**src/rtl/nx_stream_distributor.sv**
```systemverilog
// Routes one directed inbound stream into four independently buffered
// outbound streams (N/E/S/W); a stalled consumer only blocks its own direction.
module nx_stream_distributor #(
  parameter int unsigned STREAM_WIDTH = 32,
  parameter int unsigned FIFO_DEPTH   = 2
) (
  input  logic                    clk_i,
  input  logic                    rst_i,
  input  logic [STREAM_WIDTH-1:0] inbound_data_i,
  input  logic [1:0]              inbound_dir_i,
  input  logic                    inbound_valid_i,
  output logic                    inbound_ready_o,
  output logic [STREAM_WIDTH-1:0] north_data_o,
  output logic [STREAM_WIDTH-1:0] east_data_o,
  output logic [STREAM_WIDTH-1:0] south_data_o,
  output logic [STREAM_WIDTH-1:0] west_data_o,
  output logic                    north_valid_o,
  output logic                    east_valid_o,
  output logic                    south_valid_o,
  output logic                    west_valid_o,
  input  logic                    north_ready_i,
  input  logic                    east_ready_i,
  input  logic                    south_ready_i,
  input  logic                    west_ready_i,
  output logic                    idle_o
);
  localparam int unsigned NUM_DIR   = 4;
  localparam int unsigned PTR_W     = (FIFO_DEPTH > 1) ? $clog2(FIFO_DEPTH) : 1;
  localparam int unsigned CNT_W     = $clog2(FIFO_DEPTH + 1);
  localparam int unsigned MEM_DEPTH = 1 << PTR_W;
  localparam logic [PTR_W-1:0] PTR_LAST = PTR_W'(FIFO_DEPTH - 1);
  localparam logic [CNT_W-1:0] CNT_FULL = CNT_W'(FIFO_DEPTH);

  logic [STREAM_WIDTH-1:0] mem_q    [NUM_DIR][MEM_DEPTH];
  logic [STREAM_WIDTH-1:0] mem_d    [NUM_DIR][MEM_DEPTH];
  logic [PTR_W-1:0]        wr_ptr_q [NUM_DIR];
  logic [PTR_W-1:0]        wr_ptr_d [NUM_DIR];
  logic [PTR_W-1:0]        rd_ptr_q [NUM_DIR];
  logic [PTR_W-1:0]        rd_ptr_d [NUM_DIR];
  logic [CNT_W-1:0]        cnt_q    [NUM_DIR];
  logic [CNT_W-1:0]        cnt_d    [NUM_DIR];
  logic [STREAM_WIDTH-1:0] head_c   [NUM_DIR];
  logic [NUM_DIR-1:0]      out_ready_c;
  logic [NUM_DIR-1:0]      full_c;
  logic [NUM_DIR-1:0]      empty_c;
  logic [NUM_DIR-1:0]      push_c;
  logic [NUM_DIR-1:0]      pop_c;

  // Explicit wrap compare so non-power-of-2 depths cycle correctly.
  function automatic logic [PTR_W-1:0] ptr_next(input logic [PTR_W-1:0] p);
    return (p == PTR_LAST) ? '0 : p + PTR_W'(1);
  endfunction

  assign out_ready_c = {west_ready_i, south_ready_i, east_ready_i, north_ready_i};

  always_comb begin
    full_c  = '0;
    empty_c = '0;
    for (int i = 0; i < NUM_DIR; i++) begin
      head_c[i]  = mem_q[i][rd_ptr_q[i]];
      full_c[i]  = (cnt_q[i] == CNT_FULL);
      empty_c[i] = (cnt_q[i] == '0);
    end
  end

  // Ready depends only on the selected buffer's fullness, never on outbound ready.
  assign inbound_ready_o = ~full_c[inbound_dir_i];
  assign idle_o          = (&empty_c) & ~inbound_valid_i;

  always_comb begin
    mem_d    = mem_q;
    wr_ptr_d = wr_ptr_q;
    rd_ptr_d = rd_ptr_q;
    cnt_d    = cnt_q;
    push_c   = '0;
    pop_c    = '0;
    for (int i = 0; i < NUM_DIR; i++) begin
      push_c[i] = inbound_valid_i && !full_c[i] && (inbound_dir_i == 2'(i));
      pop_c[i]  = !empty_c[i] && out_ready_c[i];
      if (push_c[i]) begin
        mem_d[i][wr_ptr_q[i]] = inbound_data_i;
        wr_ptr_d[i]           = ptr_next(wr_ptr_q[i]);
      end
      if (pop_c[i]) begin
        rd_ptr_d[i] = ptr_next(rd_ptr_q[i]);
      end
      case ({push_c[i], pop_c[i]})
        2'b10:   cnt_d[i] = cnt_q[i] + CNT_W'(1);
        2'b01:   cnt_d[i] = cnt_q[i] - CNT_W'(1);
        default: cnt_d[i] = cnt_q[i];
      endcase
    end
  end

  always_ff @(posedge clk_i or negedge rst_i) begin
    if (!rst_i) begin
      for (int i = 0; i < NUM_DIR; i++) begin
        for (int j = 0; j < MEM_DEPTH; j++) begin
          mem_q[i][j] <= '0;
        end
        wr_ptr_q[i] <= '0;
        rd_ptr_q[i] <= '0;
        cnt_q[i]    <= '0;
      end
    end else begin
      mem_q    <= mem_d;
      wr_ptr_q <= wr_ptr_d;
      rd_ptr_q <= rd_ptr_d;
      cnt_q    <= cnt_d;
    end
  end

  assign north_data_o  = head_c[0];
  assign east_data_o   = head_c[1];
  assign south_data_o  = head_c[2];
  assign west_data_o   = head_c[3];
  assign north_valid_o = ~empty_c[0];
  assign east_valid_o  = ~empty_c[1];
  assign south_valid_o = ~empty_c[2];
  assign west_valid_o  = ~empty_c[3];

endmodule
```
**config.mk**
```make
export PLATFORM = ihp-sg13g2
export DESIGN_NAME = nx_stream_distributor
export DESIGN_NICKNAME = d
export VERILOG_FILES = /design/src/rtl/nx_stream_distributor.sv
export SDC_FILE = /design/constraint.sdc
export NUM_CORES = 1
export LEC_CHECK = 0
export BUFFER_PORTS_ARGS = -buffer_cell sg13g2_buf_1
export CAP_MARGIN = 20
export CORE_ASPECT_RATIO = 1.5
export CORE_MARGIN = 24
export CORE_UTILIZATION = 57
export CTS_CLUSTER_SIZE = 6
export DETAILED_ROUTE_END_ITERATION = 10
export GPL_TIMING_DRIVEN = 1
export PLACE_DENSITY = 0.82
export SLEW_MARGIN = 10
export SYNTH_ARGS = -nofsm -noshare
export SYNTH_HDL_FRONTEND = slang
export SYNTH_SLANG_ARGS = --single-unit
```
**constraint.sdc**
```tcl
create_clock -name clk_i -period 1.68 [get_ports clk_i]
set_clock_uncertainty 0.05 [all_clocks]
set_input_delay 0.336 -clock clk_i [delete_from_list [all_inputs] [get_ports clk_i]]
set_output_delay 0.336 -clock clk_i [all_outputs]
set_load 0.005 [all_outputs]
```
==> metrics.txt <==
# TYPE chip_impl_metric gauge
chip_impl_metric{name="first_pass_grt_wire_length",unit="µm"} 62500
chip_impl_metric{name="insertion_delay",unit="ns"} 0.31
chip_impl_metric{name="gp_routability_congestion",unit=""} 0.5315
chip_impl_info{name="clock_tree_from_tritoncts",value="done"} 1
chip_impl_metric{name="die-area",unit="µm²"} 60840
chip_impl_metric{name="setup_total_negative_slack",unit="ns"} 0
chip_impl_metric{name="synthesized_area_divided_by_synthesized_cell_count",unit="µm²"} 27.05
chip_impl_info{name="timing.rr.start",value="cnt_q[5]"} 1
chip_impl_metric{name="finalHoldWorstSlack",unit="ns"} 0.1682
chip_impl_metric{name="drt_drc_violations_left",unit=""} 0
chip_impl_metric{name="antenna_cells",unit=""} 0
chip_impl_info{name="timing.critical_path.from_type",value="flip-flop"} 1
chip_impl_metric{name="globalRouteOverflowTotal",unit=""} 0
chip_impl_metric{name="synth_fp_nets",unit=""} 866
chip_impl_metric{name="vdd_drop_max",unit="V"} 0.01342
chip_impl_metric{name="setup_viol_count_final",unit=""} 0
chip_impl_metric{name="gr-usage-metal2",unit=""} 0.2268
chip_impl_info{name="crit_path_cell_trace",value="buf_4 > buf_1 > mux2_1 > buf_1"} 1
chip_impl_metric{name="clock_tree.htree_level_count",unit=""} 3
chip_impl_metric{name="clock.fmax",unit="MHz"} 635.4
chip_impl_metric{name="cp_slowest_stage_delay",unit="ns"} 0.23
chip_impl_metric{name="io_buffers",unit=""} 174
chip_impl_metric{name="power.leakage",unit="nW"} 1009
chip_impl_metric{name="yosysUniqueCellTypes",unit=""} 30
chip_impl_metric{name="finalInstanceArea",unit="µm²"} 26080
chip_impl_metric{name="worst_pin_slew",unit="ns"} 0.2781
chip_impl_metric{name="gr-usage-metal3",unit=""} 0.1424
chip_impl_metric{name="hold_viol_final",unit=""} 0
chip_impl_metric{name="synth_sequential_area_ratio",unit=""} 0.5971
chip_impl_metric{name="fp.dieH",unit="µm"} 290.3
chip_impl_metric{name="place_hpwl",unit="µm"} 31730
chip_impl_metric{name="netlist_instances",unit=""} 825
chip_impl_metric{name="ant_nets",unit=""} 0
chip_impl_info{name="whs_endpoint",value="cnt_q[7]"} 1
chip_impl_metric{name="drive_gt1_frac",unit=""} 0.1108
chip_impl_info{name="synth_largest_area_cell",value="sg13g2_dfrbpq_1"} 1
chip_impl_metric{name="initial_utilization",unit=""} 0.5810
chip_impl_metric{name="number_of_max_fanout_violations_in_the_final_report",unit=""} 0
chip_impl_info{name="global_route.peak_usage_layer",value="Metal2"} 1
chip_impl_metric{name="route.detailed.vias_per_inst",unit=""} 6.524
chip_impl_metric{name="timing.critical_path.buf_inv",unit=""} 3
chip_impl_metric{name="power_density",unit="nW/µm²"} 1041
chip_impl_info{name="rr_endpoint",value="mem_q[144]"} 1
chip_impl_info{name="class_of_the_tightest_hold_or_removal_check",value="in2reg"} 1
chip_impl_info{name="final_common_cell",value="sg13g2_mux2_1"} 1
chip_impl_info{name="rsz0062_at_grt",value="false"} 1
chip_impl_metric{name="data_arrival_at_the_endpoint_of_the_critical_path",unit="ns"} 1.19
chip_impl_metric{name="number_of_global_route_vias_before_repair",unit=""} 8052
chip_impl_info{name="critical_path_endpoint_category",value="primary output"} 1
chip_impl_metric{name="ff2ff_path_depth",unit=""} 6
chip_impl_metric{name="setup_ws_pre_cts",unit="ns"} 0.06162
chip_impl_metric{name="rows",unit=""} 63
chip_impl_metric{name="holdPathStages",unit=""} 2
chip_impl_metric{name="synth_warnings",unit=""} 1
chip_impl_metric{name="core-area",unit="µm²"} 38410
chip_impl_metric{name="final_period_minus_worst_setup_slack",unit="ns"} 1.574
chip_impl_metric{name="timing.max_cap.violations",unit=""} 0
chip_impl_info{name="synth_top_cells_by_area",value="sg13g2_dfrbpq_1 (60%), sg13g2_mux2_1 (31%), sg13g2_buf_8 (2.4%)"} 1
chip_impl_metric{name="grt_antenna_before_repair",unit=""} 0
chip_impl_metric{name="grt_max_degree",unit=""} 9
chip_impl_metric{name="ys_seq_elements",unit=""} 272
chip_impl_metric{name="worst-endpoint-required",unit="ns"} 1.29
chip_impl_metric{name="detailedRoute.firstPassIterationCount",unit=""} 4
chip_impl_metric{name="final_wirelength",unit="µm"} 41700
chip_impl_info{name="cp_common_cell",value="sg13g2_buf_1"} 1
chip_impl_metric{name="post_cts_setup_driven_buffer_insertion_count",unit=""} 0
chip_impl_metric{name="number_of_buffers_created_by_cts",unit=""} 55
chip_impl_metric{name="post-synth-top-area-fraction",unit=""} 0.5971
chip_impl_metric{name="dr_total_vias",unit=""} 7183
chip_impl_metric{name="cell_area_after_technology_mapping",unit="µm²"} 22320
chip_impl_metric{name="grt.total_usage",unit=""} 0.09020
chip_impl_metric{name="wire_per_inst",unit="µm"} 37.88
chip_impl_metric{name="slew_violations",unit=""} 0
chip_impl_metric{name="cts_hold_repair.buffers",unit=""} 0
chip_impl_info{name="clock_tree.root_cell",value="sg13g2_buf_8"} 1
chip_impl_info{name="ys_dominant_reg_cell",value="sg13g2_dfrbpq_1"} 1
chip_impl_metric{name="iteration_0_drc_count_of_the_detailed_router",unit=""} 309
chip_impl_metric{name="number_of_tapcells",unit=""} 0
chip_impl_info{name="layout_common_cells",value="sg13g2_mux2_1 (385), sg13g2_dfrbpq_1 (269), sg13g2_buf_1 (253), sg13g2_buf_16 (48), sg13g2_buf_2 (34)"} 1
chip_impl_metric{name="placed_area",unit="µm²"} 23670
chip_impl_metric{name="worst-path-max-fanout",unit=""} 7
chip_impl_metric{name="layout.nets",unit=""} 1141
chip_impl_metric{name="cts.path.max_buffers",unit=""} 3
chip_impl_metric{name="relSlewSlack",unit=""} 0.8891
chip_impl_info{name="hold_path.startpoint",value="north_ready_i"} 1
chip_impl_metric{name="area_growth",unit="%"} 16.86
chip_impl_metric{name="cts.sink_count",unit=""} 272
chip_impl_metric{name="fin_crit_sh",unit=""} 0.9368
chip_impl_metric{name="die_x",unit="µm"} 209.6
chip_impl_info{name="run_status",value="complete, no violations"} 1
chip_impl_metric{name="final.setup.worst_slack",unit="ns"} 0.1062
chip_impl_info{name="critical_path_class",value="reg2out"} 1
chip_impl_info{name="path_delay_family",value="buffers and inverters"} 1
chip_impl_metric{name="io_pins",unit=""} 175
chip_impl_metric{name="rrSetupSlack",unit="ns"} 0.38
chip_impl_metric{name="metal4_usage",unit=""} 0.0007151
chip_impl_metric{name="clk_pin_slew",unit="ns"} 0.02
chip_impl_info{name="crit_slowest_cell",value="sg13g2_dfrbpq_1"} 1
==> worst max path at each step <==
stage                           startpoint  cells past startpoint  slack [ns]               end
final                          rd_ptr_q[0]                      4        0.11    west_data_o[1]
after global placement    inbound_dir_i[1]                      7        0.08        mem_q[144]
after global routing           rd_ptr_q[0]                      4       0.007    west_data_o[1]
after floorplan           inbound_dir_i[1]                      6        0.40        mem_q[161]
after detailed placement  inbound_dir_i[1]                      7        0.06        mem_q[148]
after CTS                      rd_ptr_q[3]                      4        0.01  north_data_o[10]
==> per-layer routing <==
metal,vias up,wire length [µm]
Metal1,3677,-
Metal2,3410,22050
Metal3,94,18670
Metal4,2,971
Metal5,-,7
==> worst reg2reg max path, stage delays in order (launching register included) <==
cell,delay (ns)
sg13g2_dfrbpq_1,0.21
sg13g2_nor2b_1,0.26
sg13g2_nor2_1,0.12
sg13g2_and2_1,0.14
sg13g2_buf_8,0.10
sg13g2_buf_2,0.13
sg13g2_mux2_1,0.16
==> cell type report <==
| class | count | area (µm²) |
|---|---|---|
| sequential | 272 | 13330 |
| multi-input combinational | 461 | 7813 |
| fill | 1564 | 12330 |
| clock buffer | 57 | 2390 |
| timing repair buffer | 305 | 2506 |
| clock inverter | 1 | 10.89 |
| inverter | 5 | 27.22 |
==> stage by stage <==
stage | total power [mW] | util | cells
3_5_place_dp | 20.76 | 0.6163 | 1043
2_1_floorplan | 18.01 | - | 825
3_3_place_gp | 20.57 | 0.6159 | 1041
6_report | 27.16 | 0.6789 | 1101
4_1_cts | 27.38 | 0.6789 | 1101
5_1_grt | 28.32 | 0.6789 | 1101
==> Yosys cell counts (6+ instances only) <==
master	instances
sg13g2_and2_1	7
sg13g2_buf_1	52
sg13g2_buf_4	9
sg13g2_buf_8	23
sg13g2_dfrbpq_1	272
sg13g2_mux2_1	385
sg13g2_nand2_1	6
sg13g2_nor2_1	8
sg13g2_o21ai_1	9
==> state kept, by name, summed over array words and instances, names as in the netlist <==
| register | flops |
|---|---|
| mem_q | 256 |
| cnt_q | 8 |
| rd_ptr_q | 4 |
| wr_ptr_q | 4 |
==> cell families (layout without fill, tap and decap cells) <==
logic type / count (synthesis) / in the layout / share of synthesized area
multiplexers: 388 / 388 / 0.3165
AND/OR/NAND/NOR: 46 / 46 / 0.01984
AO/OA/AOI/OAI: 19 / 19 / 0.008537
buffers and inverters: 92 / 368 / 0.05277
flip-flops: 272 / 272 / 0.5971
XOR/XNOR: 8 / 8 / 0.005204
==> report_power, final <==
group,switching [mW],total [mW],internal [mW]
Clock,2.02,6.54,4.52
Combinational,2.48,6.40,3.92
Sequential,1.17,14.2,13.0
==> what timing repair did <==
action | CTS | global route
setup endpoints to repair | 13 | 14
pin swaps | 0 | 0
resized for setup | 2 | 1
hold endpoints to repair | 0 | 0
(Power assumes the default switching activity.)
